**config.mk**
```make
export PLATFORM = asap7
export DESIGN_NAME = serial_adder
export DESIGN_NICKNAME = d
export VERILOG_FILES = /design/src/rtl/serial_adder.sv
export SDC_FILE = /design/constraint.sdc
export NUM_CORES = 1
export LEC_CHECK = 0
export BUFFER_PORTS_ARGS = -buffer_cell BUFx2_ASAP7_75t_R
export CAP_MARGIN = 5
export CORE_ASPECT_RATIO = 1.5
export CORE_MARGIN = 1.2
export CORE_UTILIZATION = 50
export CORNER = BC
export CTS_CLUSTER_SIZE = 14
export DETAILED_ROUTE_END_ITERATION = 8
export PLACE_DENSITY = 0.85
export SLEW_MARGIN = 20
export SYNTH_ARGS = -nofsm -noshare
export SYNTH_HDL_FRONTEND = slang
export SYNTH_SLANG_ARGS = --single-unit
```
**constraint.sdc**
```tcl
# times in ps, capacitances in fF
create_clock -name clk -period 430 [get_ports clk]
set_input_delay 43 -clock clk [delete_from_list [all_inputs] [get_ports clk]]
set_output_delay 43 -clock clk [all_outputs]
set_load 5 [all_outputs]
```
**src/rtl/serial_adder.sv**
```systemverilog
// Serial (digit-serial) adder/subtractor.
// Adds two WIDTH-bit operands DIGIT bits per clock using a ripple of
// full-adder cells. A subtraction is A + ~B + 1. The result, carry-out and
// two's-complement overflow are held until the next accepted start.
// WIDTH must be a multiple of DIGIT, and WIDTH must be at least 2.
module serial_adder #(
  parameter int WIDTH = 8,
  parameter int DIGIT = 1
) (
  input  logic             clk,
  input  logic             rst,
  input  logic             start,
  input  logic [WIDTH-1:0] a,
  input  logic [WIDTH-1:0] b,
  input  logic             cin,
  input  logic             sub,
  output logic             busy,
  output logic             done,
  output logic [WIDTH-1:0] sum,
  output logic             cout,
  output logic             overflow
);

  localparam int NDIG = WIDTH / DIGIT;
  localparam int CW   = (NDIG > 1) ? $clog2(NDIG) : 1;
  localparam int IW   = (WIDTH > 1) ? $clog2(WIDTH) : 1;

  typedef enum logic [1:0] {
    IDLE = 2'd0,
    RUN  = 2'd1,
    DONE = 2'd2
  } state_t;

  state_t           state;
  logic [WIDTH-1:0] a_reg;
  logic [WIDTH-1:0] b_reg;
  logic             carry;
  logic [CW-1:0]    cnt;

  logic [IW-1:0]    bit_idx;
  logic [DIGIT-1:0] x_dig;
  logic [DIGIT-1:0] y_dig;
  logic [DIGIT+1:0] add_res;
  logic [DIGIT-1:0] s_dig;
  logic             c_out_dig;
  logic             c_msb_dig;
  logic             last_dig;

  // Ripple of full-adder cells over one digit.
  // Returns {carry into the top bit, carry out of the top bit, sum bits}.
  function automatic logic [DIGIT+1:0] add_digit(
    input logic [DIGIT-1:0] x,
    input logic [DIGIT-1:0] y,
    input logic             c
  );
    logic             c_cur;
    logic             c_in_top;
    logic [DIGIT-1:0] s;
    c_cur    = c;
    c_in_top = c;
    s        = '0;
    for (int i = 0; i < DIGIT; i++) begin
      c_in_top = c_cur;
      s[i]     = x[i] ^ y[i] ^ c_cur;
      c_cur    = (x[i] & y[i]) | (y[i] & c_cur) | (x[i] & c_cur);
    end
    return {c_in_top, c_cur, s};
  endfunction

  // Select the current digit of both operands and add it to the carry.
  always_comb begin
    bit_idx   = IW'(cnt) * IW'(DIGIT);
    x_dig     = a_reg[bit_idx +: DIGIT];
    y_dig     = b_reg[bit_idx +: DIGIT];
    add_res   = add_digit(x_dig, y_dig, carry);
    s_dig     = add_res[DIGIT-1:0];
    c_out_dig = add_res[DIGIT];
    c_msb_dig = add_res[DIGIT+1];
    last_dig  = (cnt == CW'(NDIG - 1));
  end

  // Control FSM with registered busy/done and result registers.
  always_ff @(posedge clk or posedge rst) begin
    if (rst) begin
      state    <= IDLE;
      a_reg    <= '0;
      b_reg    <= '0;
      carry    <= 1'b0;
      cnt      <= '0;
      busy     <= 1'b0;
      done     <= 1'b0;
      sum      <= '0;
      cout     <= 1'b0;
      overflow <= 1'b0;
    end else begin
      case (state)
        IDLE, DONE: begin
          done <= 1'b0;
          if (start) begin
            // Operands and mode are frozen here; later input changes are ignored.
            a_reg <= a;
            b_reg <= sub ? ~b : b;
            carry <= sub ? 1'b1 : cin;
            cnt   <= '0;
            busy  <= 1'b1;
            state <= RUN;
          end else begin
            busy  <= 1'b0;
            state <= IDLE;
          end
        end
        RUN: begin
          sum[bit_idx +: DIGIT] <= s_dig;
          carry                 <= c_out_dig;
          cnt                   <= cnt + CW'(1);
          if (last_dig) begin
            cout     <= c_out_dig;
            overflow <= c_out_dig ^ c_msb_dig;
            busy     <= 1'b0;
            done     <= 1'b1;
            state    <= DONE;
          end else begin
            busy  <= 1'b1;
            state <= RUN;
          end
        end
        default: begin
          busy  <= 1'b0;
          done  <= 1'b0;
          state <= IDLE;
        end
      endcase
    end
  end

endmodule

```
== Word-level counts from Yosys, hierarchy flattened ==
Index checks and enable logic that the tools add are counted.

* Input bits: 21
* Register bits after elaboration: 34
* Word-level logic and storage cells: 53
* Output and inout port bits: 12

* Mux-type cells: 17
* Add/subtract/negate cells: 1
* Reductions and logical operators: 7
* Bitwise operators: 9
* $lt $le $gt $ge: 2
* Eq/ne operators: 5
* Shift operators: 2

{| class="wikitable"
|+ Operators by type and width
! operator !! number
|-
| $shiftx A8 B4 Y1 || 2
|-
| $bwmux W8 || 1
|-
| $mux W1 || 8
|-
| $mux W8 || 1
|-
| $not A8 Y8 || 1
|-
| $pmux W3 S2 || 1
|-
| $reduce_and A2 Y1 || 3
|-
| $lt A3 B4 Y1 const B || 1
|-
| $ne A2 B2 Y1 const B || 2
|-
| $pmux W1 S2 || 2
|-
| $pmux W2 S2 || 1
|-
| $add A3 B1 Y3 const B || 1
|-
| $and A1 B1 Y1 || 3
|-
| $demux W1 S3 || 1
|-
| $eq A3 B3 Y1 const B || 1
|-
| $ge A3 B1 Y1 const B || 1
|-
| $mux W3 || 1
|-
| $xor A1 B1 Y1 || 3
|-
| $eq A2 B1 Y1 const B || 1
|-
| $eq A2 B2 Y1 const B || 1
|-
| $logic_not A2 Y1 || 1
|-
| $mux W2 || 1
|-
| $or A1 B1 Y1 || 2
|-
| $reduce_bool A2 Y1 || 1
|-
| other kinds (2) || 2
|}

== Logic depth before layout (Yosys ltp) ==
Gate-level depths: netlist of run 1.

* Word-level depth: 5
* Gate-level depth with buffers: 10
* Mapped depth without buffers: 8

== Worst setup path after synthesis of run 1 ==
OpenSTA, ideal clock, no wires.

* Kind: register to register
* From: register cnt[2]
* To: register sum[0]
* Stages on the path, launching flop included: 9
* Required time: 415.3 ps
* Buffers on the path: 1
* Slack: 175.1 ps
* Arrival: 240.2 ps
* Period minus slack after synthesis: 254.9 ps
* Setup time: 14.7 ps
* Cells stage by stage: DFFASRHQNx1 > INVx1 > AND2x2 > OA211x2 > OR4x1 > FAx1 > BUFx2 > NAND2x1 > OA21x2

* Longest elaborated chain between the ends: 5
* Elaborated cells between the ends (all ways): 10
* Classes of those cells: order compare: 2; shift: 2; mux: 3; bitwise: 2; reduce/logical: 1

{| class="wikitable"
|+ RTL lines
! element !! line !! source
|-
| from (decl) || 38 || <nowiki>logic [CW-1:0] cnt;</nowiki>
|-
| from (signal assigned) || 115 || <nowiki>cnt <= cnt + CW'(1);</nowiki>
|-
| $lt A3 B4 Y1 (not written as such) / $ge A3 B1 Y1 (equally long branches) || 113 || <nowiki>sum[bit_idx +: DIGIT] <= s_dig;</nowiki>
|-
| $logic_and A1 B1 Y1 (not written as such) || 113 ||
|-
| $mux W1 (not written as such) || 113 ||
|-
| $demux W1 S3 || 113 ||
|-
| $bwmux W8 * || 113 ||
|-
| to (signal, indexed assignment) || 113 ||
|-
| to (decl) || 19 || <nowiki>output logic [WIDTH-1:0] sum,</nowiki>
|}

Mark *: on every way between the ends. The rest lies on a longest branch, timed or not.
A chain may end at the register's enable or synchronous reset.

== Worst setup path in the final report of run 1 ==
* From: register cnt[0]
* To: register sum[7]

The elaborated chain is that of the path after synthesis.

==> summary.txt, run 1 <==
Timing
  • Final hold viol count: 0
  • Achievable Freq: 2816 MHz
  • Tcrit/Tclk final: 0.8258
  • Max-slew violations: 0
  • Setup TNS: 0 ps
  • RSZ-0062 raised after global routing: false
  • Minimum clock period: 355.1 ps
  • Worst-Margin Slew: 195.8 ps
  • Headroom to the max-slew limit: 0.3882
  • Worst clock skew: 3.272 ps
  • Final setup violation count: 0
  • WHS: 17.85 ps

Setup path
  • Worst-path maximum fanout: 15
  • Buffer and inverter count on the worst path: 1
  • Slowest CP cell: FAx1
  • CP Class: reg -> reg
  • Critical Path AT: 378 ps
  • Worst path max stage delay: 113 ps
  • Worst Setup End Kind: flip-flop
  • Worst path cell trace: INVx5 > NAND2x1 > OA211x2 > OR4x1 > FAx1 > NAND2x1 > OA21x2
  • CP top delay family: adder cells
  • CP most frequent cell: NAND2x1
  • Req. time, crit path: 453 ps
  • CP Launch Type: flip-flop

Clock tree
  • CTS max path bufs: 2
  • Worst-Skew Late Latency: 37 ps
  • Clock Sinks: 33
  • Clock transition at the registers of the reported paths: 21 ps
  • Post-CTS Setup Bufs: 0
  • # hold bufs at CTS: 0
  • Root Buffer: BUFx2
  • Post-CTS sizing: 0
  • CTS tree: built
  • TritonCTS Buffers: 5
  • CTS H-tree lvls: 2

Final layout
  • Most frequent cells in the layout: 38 x BUFx2, 34 x NAND2x1, 33 x DFFASRHQNx1, 33 x TIEHIx1, 26 x OA21x2
  • P&R area growth vs syn: 19.55%
  • Ratio of cells with drive above 1 in the final layout: 0.3755
  • N_diodes: 0
  • Nets: 267
  • Non-filler cells, final: 309
  • Commonest non-fill, non-tap cell in the layout: BUFx2
  • Finished Cell Area: 31.57 µm²

Routing
  • # DRC: 0
  • Via count: 1678
  • M2 wire length: 131 µm
  • Final ANT Viol Nets: 0
  • Routed wire length: 414 µm
  • Via density: 5.430
  • Drt wl/cell: 1.340 µm
  • Pre-Repair DR Iteration Count: 3
  • M4 wire len: 42 µm
  • Top Layer Used: M5
  • 1st-iter DRT viols: 41
  • M3 WL: 221 µm

Power
  • Power Dens Cells: 22240 nW/µm²
  • Switch Pwr: 0.2907 mW
  • Tot Pwr: 0.7021 mW
  • Switching Share: 0.4140
  • Static Leak: 15.66 nW
  • Internal: 0.4115 mW
  • Sequential share of power: 0.365
  • VDD IR max: 13.35 mV
  • Clock Power Share: 0.091
  • Combinational power share: 0.544

Floorplanning
  • Initial Util: 0.5192
  • Chip height: 11.30 µm
  • Die area: 94.16 µm²
  • Core Area: 50.86 µm²
  • Io pins: 33
  • Core Rows: 32
  • Die W: 8.333 µm

Place
  • GP Congestion: 0.5003
  • HPWL Detailed: 330.2 µm
  • Buffers on Ports: 32
  • Dpl cells: 302
  • Placed inst area: 30.95 µm²

Logic synthesis
  • Yosys reg bits: 33
  • Mean area per synthesized cell: 0.1435 µm²
  • Post-synthesis sequential area ratio: 0.4738
  • Post-synth top flop: DFFASRHQNx1
  • Yosys synthesis warning count: 1
  • FFs w/ async S/R, synth: 1.000
  • Yosys cell types: 24
  • Post-Syn Area: 26.40 µm²
  • Cells after synthesis: 184

Global route
  • Vias in the first global route: 1697
  • GRT overflow: 0
  • First-pass GRT wire length: 734 µm
  • Pin count of the biggest net entering global routing: 37
  • Overall routing resource usage: 0.06014

Outcome
  • Status: complete, no violations

Run
  • Max Cap Violations: 0

Min path
  • Type of the tightest min-delay check: in -> reg
==> power by group through the flow <==
stage | Sequential, mW | Combinational, mW | Clock [mW]
after floorplan | 0.240 | 0.376 | 0
final | 0.256 | 0.382 | 0.0639
after global placement | 0.259 | 0.378 | 0
after detailed placement | 0.260 | 0.382 | 0
after CTS | 0.257 | 0.383 | 0.0650
after global routing | 0.261 | 0.400 | 0.0684
==> final timing paths <==
| check | startpoint | to | slack (ps) | depth (start not counted) |
|---|---|---|---|---|
| worst min-delay path | a[5] | a_reg[5]$_DFFE_PP0P_ | 18 | 2 |
| worst max-delay path | cnt[0]$_DFFE_PP0P_ | sum[7]$_DFFE_PP0P_ | 75 | 7 |
| min in group asynchronous | rst | a_reg[3]$_DFFE_PP0P_ | 52 | 2 |
| max in group asynchronous | rst | cnt[1]$_DFFE_PP0P_ | 345 | 2 |
| worst max register to register | cnt[0]$_DFFE_PP0P_ | sum[7]$_DFFE_PP0P_ | 75 | 7 |
| worst min register to register | done$_DFFE_PP0P_ | done$_DFFE_PP0P_ | 48 | 2 |
==> layout make-up <==
type                    instances  area [µm²]
tie cells                      33       1.443
clock buffers                   7      0.6124
well taps                      64       1.866
fillers                       300       19.29
multi-input cells             113       11.49
inverters                      26       1.225
flip-flops and latches         33       12.51
repair buffers                 33       2.420
==> stage by stage <==
stage	util	setup slack (ps)
6_report	0.6207	74.89
3_3_place_gp	0.6087	88.40
5_1_grt	0.6207	69.19
4_1_cts	0.6207	78.86
2_1_floorplan	-	175.1
3_5_place_dp	0.6087	82.72
==> synth_stat cells, types with 2 or more instances <==
library cell  instances  share of area
NAND2x1              34           0.11
DFFASRHQNx1          33           0.47
OA21x2               26           0.10
INVx1                23          0.038
OA211x2              10          0.044
XOR2x2                8          0.049
AND3x1                6          0.020
AND4x1                6          0.023
BUFx2                 6          0.017
NOR2x1                6          0.020
AND2x2                4          0.013
AO21x1                4          0.013
OR3x1                 4          0.013
BUFx3                 2         0.0066
INVx2                 2         0.0044
OR4x1                 2         0.0077
==> per-layer routing <==
layer / vias to the layer above / track usage
M1: 677 / -
M2: 903 / 0.1140
M3: 83 / 0.1317
M4: 15 / 0.02097
M5: 0 / 0.02622
M6: 0 / 0
M7: - / 0
==> logic make-up (layout without fill, tap and decap cells) <==
logic type                 after synthesis  count (layout)  share of synthesized area
AOI/OAI and AO/OA                       41              41                     0.1629
adders and majority gates                1               1                   0.007731
other                                    1              33                   0.001657
and+or+nand+nor                         62              62                     0.2098
buffers and inverters                   37              66                    0.08945
DFF                                     33              33                     0.4738
xor gates and xnor gates                 9               9                    0.05467
(Power assumes the default switching activity.)
==> run 2, diff against run 1 <==
Clock period 430 ps to 365 ps, I/O delays scaled along.
==> run 2 against run 1 <==
Compared with the run above:
- setup slack lost 46 ps
- register-to-register slack got worse by 46 ps
- global-route usage fell by 0.26 points
- utilization up 0.11 points
- maximum frequency increased by 5.6%
- routed wire length down 1.4%
- first-iteration DRC count down 2.4%
- largest power group unchanged
==> summary.txt, run 2 (same netlist as run 1, synthesis figures left out) <==
Power
  • Power Dens Cells: 26070 nW/µm²
  • Switching Share: 0.4164
  • VDD IR max: 11.02 mV
  • Sequential share of power: 0.360
  • Internal: 0.4811 mW
  • Combinational power share: 0.555
  • Clock Power Share: 0.086
  • Switch Pwr: 0.3434 mW
  • Static Leak: 15.66 nW

Place
  • HPWL Detailed: 326.6 µm
  • Placed inst area: 31.04 µm²
  • GP Congestion: 0.4832
  • Buffers on Ports: 32

Setup path
  • CP Class: reg -> reg
  • Critical Path AT: 360 ps
  • CP Launch Type: flip-flop
  • Worst Setup End Kind: flip-flop
  • Req. time, crit path: 389 ps
  • Worst-path maximum fanout: 8
  • FF-to-FF Start: cnt[0]$_DFFE_PP0P_
  • Crit path launch: cnt[0]$_DFFE_PP0P_

Final layout
  • Commonest non-fill, non-tap cell in the layout: BUFx2
  • Most frequent cells in the layout: 40 x BUFx2, 34 x NAND2x1, 33 x DFFASRHQNx1, 33 x TIEHIx1, 26 x OA21x2
  • Nets: 268
  • Finished Cell Area: 31.62 µm²
  • Multi-input gate area: 11.49 µm²
  • P&R area growth vs syn: 19.77%
  • Ratio of cells with drive above 1 in the final layout: 0.3806
  • Layout fillers: 289
  • Core Util, Final: 0.6218
  • N_diodes: 0
  • Reg area: 12.51 µm²

Floorplanning
  • Chip height: 11.30 µm
  • Io pins: 33
  • Die W: 8.333 µm
  • Core Area: 50.86 µm²
  • Die area: 94.16 µm²
  • Initial Util: 0.5192
  • Core Rows: 32

Min path
  • Type of the tightest min-delay check: in -> reg
  • HP Start: a[7]

Clock tree
  • Post-CTS sizing: 0
  • Clock transition at the registers of the reported paths: 20 ps
  • Clock Sinks: 33
  • CTS max path bufs: 2
  • Root Buffer: BUFx2
  • CTS tree: built
  • CTS H-tree lvls: 2
  • TritonCTS Buffers: 5
  • Worst-Skew Late Latency: 37 ps
  • # hold bufs at CTS: 0
  • Post-CTS Setup Bufs: 0

Routing
  • 1st-iter DRT viols: 40
  • Final ANT Viol Nets: 0
  • Via count: 1704
  • Drt wl/cell: 1.312 µm
  • Via density: 5.479
  • Routed wire length: 408 µm
  • Pre-Repair DR Iteration Count: 2
  • # DRC: 0

Timing
  • Worst clock skew: 2.564 ps
  • Setup TNS: 0 ps
  • Minimum clock period: 336.3 ps
  • Achievable Freq: 2973 MHz
  • Final hold viol count: 0
  • Max-slew violations: 0
  • Final setup violation count: 0
  • Worst-Margin Slew: 191.2 ps
  • Tcrit/Tclk final: 0.9214
  • RSZ-0062 raised after global routing: false
  • Headroom to the max-slew limit: 0.4026

Outcome
  • Status: complete, no violations

Global route
  • GRT overflow: 0
  • Vias in the first global route: 1601
  • Overall routing resource usage: 0.05750
  • Pin count of the biggest net entering global routing: 37
  • First-pass GRT wire length: 691 µm

Run
  • Max Cap Violations: 0
==> run 2: cell count changes in the layout (fill, tap and decap cells not counted) <==
cell,change
BUFx2,+2
BUFx3,+1
BUFx8,-1
==> run 2: layer usage <==
layer | global-route usage | part of all wire | wire length (µm) | vias to the layer above
M7 | 0 | 0 | 0 | -
M6 | 0 | 0 | 0 | 0
M5 | 0.02712 | 0.051 | 21 | 0
M4 | 0.02142 | 0.081 | 33 | 19
M3 | 0.1213 | 0.52 | 212 | 68
M2 | 0.1116 | 0.35 | 141 | 937
M1 | - | - | - | 680
==> run 2: area by class of cell <==
| type | instances | share of cell area |
|---|---|---|
| sequential | 33 | 0.3956 |
| multi-input combinational | 113 | 0.3633 |
| timing repair buffer | 34 | 0.07930 |
| tap | 64 | 0.05901 |
| tie | 33 | 0.04564 |
| inverter | 26 | 0.03873 |
| clock buffer | 8 | 0.01844 |
==> run 2: path summary, 6_finish.rpt <==
check / to / slack (ps) / cells after the start
worst max-delay path: sum[1]$_DFFE_PP0P_ / 29 / 7
worst min-delay path: a_reg[7]$_DFFE_PP0P_ / 12 / 2
worst max register to register: sum[1]$_DFFE_PP0P_ / 29 / 7
worst min register to register: b_reg[4]$_DFFE_PP0P_ / 48 / 2
max in group asynchronous: b_reg[1]$_DFFE_PP0P_ / 289 / 2
min in group asynchronous: cout$_DFFE_PP0P_ / 46 / 2
==> run 2: per-stage QoR <==
stage | power [mW] | worst slack, ps | hold slack, ps | instances
2_1_floorplan | 0.7258 | 110.1 | 39.88 | 216
3_3_place_gp | 0.7524 | 40.20 | 47.70 | 303
3_5_place_dp | 0.7583 | 33.38 | 48.23 | 303
4_1_cts | 0.8268 | 29.94 | 11.54 | 311
5_1_grt | 0.8540 | 17.25 | 9.252 | 311
6_report | 0.8245 | 28.69 | 12.02 | 311
==> run 2: worst max-delay path: stages, from the launching register on <==
cell	delay, ps
DFFASRHQNx1	70
BUFx3	27
NAND2x1	7
OA211x2	27
OR4x1	29
FAx1	111
NAND2x1	32
OA21x2	19
==> run 2: power groups by stage <==
stage / Sequential [mW] / Clock [mW] / Combinational (mW)
floorplan: 0.283 / 0 / 0.443
global placement: 0.301 / 0 / 0.452
detailed placement: 0.301 / 0 / 0.457
CTS: 0.297 / 0.0712 / 0.458
global route: 0.301 / 0.0752 / 0.478
finish: 0.296 / 0.0706 / 0.457
==> run 3, diff against run 2 <==
Settings changed: BUFFER_PORTS_ARGS -buffer_cell BUFx2_ASAP7_75t_R to unset, DONT_BUFFER_PORTS set to 1, PLACE_DENSITY 0.85 to 0.8.
==> run 3 against run 2 <==
Compared with the run above:
- via count shrank 5.6%
- critical path type unchanged
- total power shrank 3.5%
- routed wire length grew 4.4%
- critical path depth is the same
- global-route usage grew 0.31 points
==> summary.txt, run 3 (same netlist as run 1, synthesis figures left out) <==
Routing
  • 1st-iter DRT viols: 24
  • Via density: 5.583
  • Final ANT Viol Nets: 0
  • M3 WL: 219 µm
  • M4 wire len: 44 µm
  • Drt wl/cell: 1.479 µm
  • M2 wire length: 144 µm
  • # DRC: 0
  • Pre-Repair DR Iteration Count: 2
  • Routed wire length: 426 µm
  • Via count: 1608

Timing
  • WHS: 11.31 ps
  • Setup TNS: 0 ps
  • Minimum clock period: 337.1 ps
  • Max-slew violations: 0
  • Achievable Freq: 2966 MHz
  • Headroom to the max-slew limit: 0.3941
  • Tcrit/Tclk final: 0.9236
  • RSZ-0062 raised after global routing: false
  • Final setup violation count: 0
  • Setup ws final: 27.89 ps
  • Worst clock skew: 2.672 ps
  • Final hold viol count: 0
  • Worst-Margin Slew: 193.9 ps

Setup path
  • Worst Setup End Kind: flip-flop
  • Worst path cell trace: BUFx3 > NAND2x1 > OA211x2 > OR4x1 > FAx1 > NAND2x1 > OA21x2
  • CP Class: reg -> reg
  • Req. time, crit path: 389 ps
  • Slowest CP cell: FAx1
  • Critical Path AT: 361 ps
  • Crit path launch: cnt[0]$_DFFE_PP0P_
  • CP most frequent cell: NAND2x1
  • CP Launch Type: flip-flop
  • Worst-path maximum fanout: 8
  • FF-to-FF Start: cnt[0]$_DFFE_PP0P_
  • Worst path max stage delay: 110 ps

Final layout
  • Core Util, Final: 0.5889
  • Reg area: 12.51 µm²
  • Most frequent cells in the layout: 34 x NAND2x1, 33 x DFFASRHQNx1, 33 x TIEHIx1
  • Layout fillers: 271
  • Commonest non-fill, non-tap cell in the layout: NAND2x1
  • N_diodes: 0
  • Finished Cell Area: 29.95 µm²
  • Non-filler cells, final: 288
  • Ratio of cells with drive above 1 in the final layout: 0.3170
  • P&R area growth vs syn: 13.42%
  • Nets: 245
  • Multi-input gate area: 11.49 µm²

Place
  • Worst slack, placed: 32.70 ps
  • Buffers on Ports: 0
  • GP Congestion: 0.4600
  • Placed inst area: 28.71 µm²
  • HPWL Detailed: 337.6 µm
  • Dpl cells: 271

Clock tree
  • CTS tree: built
  • Post-CTS Setup Bufs: 0
  • Worst-Skew Late Latency: 37 ps
  • CTS max path bufs: 2
  • Post-CTS sizing: 0
  • CTS H-tree lvls: 2
  • Root Buffer: BUFx2
  • Clock Sinks: 33
  • Clock transition at the registers of the reported paths: 21 ps
  • TritonCTS Buffers: 5

Floorplanning
  • Die W: 8.333 µm
  • Chip height: 11.30 µm
  • Io pins: 33
  • Die area: 94.16 µm²
  • Core Area: 50.86 µm²
  • Initial Util: 0.5192
  • Core Rows: 32

Global route
  • Vias in the first global route: 1554
  • First-pass GRT wire length: 718 µm
  • Pin count of the biggest net entering global routing: 34
  • Overall routing resource usage: 0.06065
  • GRT overflow: 0

Power
  • Tot Pwr: 0.7959 mW
  • VDD IR max: 9.691 mV
  • Power Dens Cells: 26580 nW/µm²
  • Static Leak: 14.59 nW

Run
  • Max Cap Violations: 0

Min path
  • HP Start: start
  • Type of the tightest min-delay check: in -> reg

Outcome
  • Status: complete, no violations
-- run 3: cell types whose count changed in the layout (fill, tap and decap cells not counted), sizes merged --
cell and delta:
BUF -23
-- run 3: final cells by class --
class                   count  area share
flip-flops and latches     33      0.4177
multi-input cells         113      0.3836
well taps                  64     0.06232
tie cells                  33     0.04820
inverters                  26     0.04090
repair buffers             11     0.02775
clock buffers               8     0.01947
-- run 3: critical path: cells and delay by family, from the launching register on --
kind                     cells  cell delay, ps
adder cells (fa/ha/maj)      1             110
flip-flops                   1              70
AND/OR/NAND/NOR              3              67
AO/OA/AOI/OAI                2              46
buffers and inverters        1              28
-- run 3: where the power goes --
part           total (mW)  switching (mW)  internal [mW]
registers           0.296          0.0585          0.238
logic               0.428           0.235          0.193
clock network      0.0713          0.0425         0.0288
-- run 3: what timing repair did --
action                                 4_1_cts  5_1_grt
endpoints found under the hold margin        9        0
hold buffers                                 9        0
setup endpoints to repair                    0        0
-- run 3: layer usage --
layer  part of all wire  vias to the layer above  track usage
M7                    0                        -            0
M6                    0                        0            0
M5                0.040                        0      0.02622
M4                 0.10                       16      0.02454
M3                 0.51                       77       0.1257
M2                 0.34                      881       0.1206
M1                    -                      634            -
-- run 3: final timing paths --
path	slack [ps]	end	cells after the start
min in group asynchronous	34	a_reg[3]$_DFFE_PP0P_	1
min reg2reg	48	a_reg[4]$_DFFE_PP0P_	2
max in group asynchronous	299	sum[5]$_DFFE_PP0P_	1
min	11	state[0]$_DFF_PP0_	2
max reg2reg	28	sum[6]$_DFFE_PP0P_	7
max	28	sum[6]$_DFFE_PP0P_	7
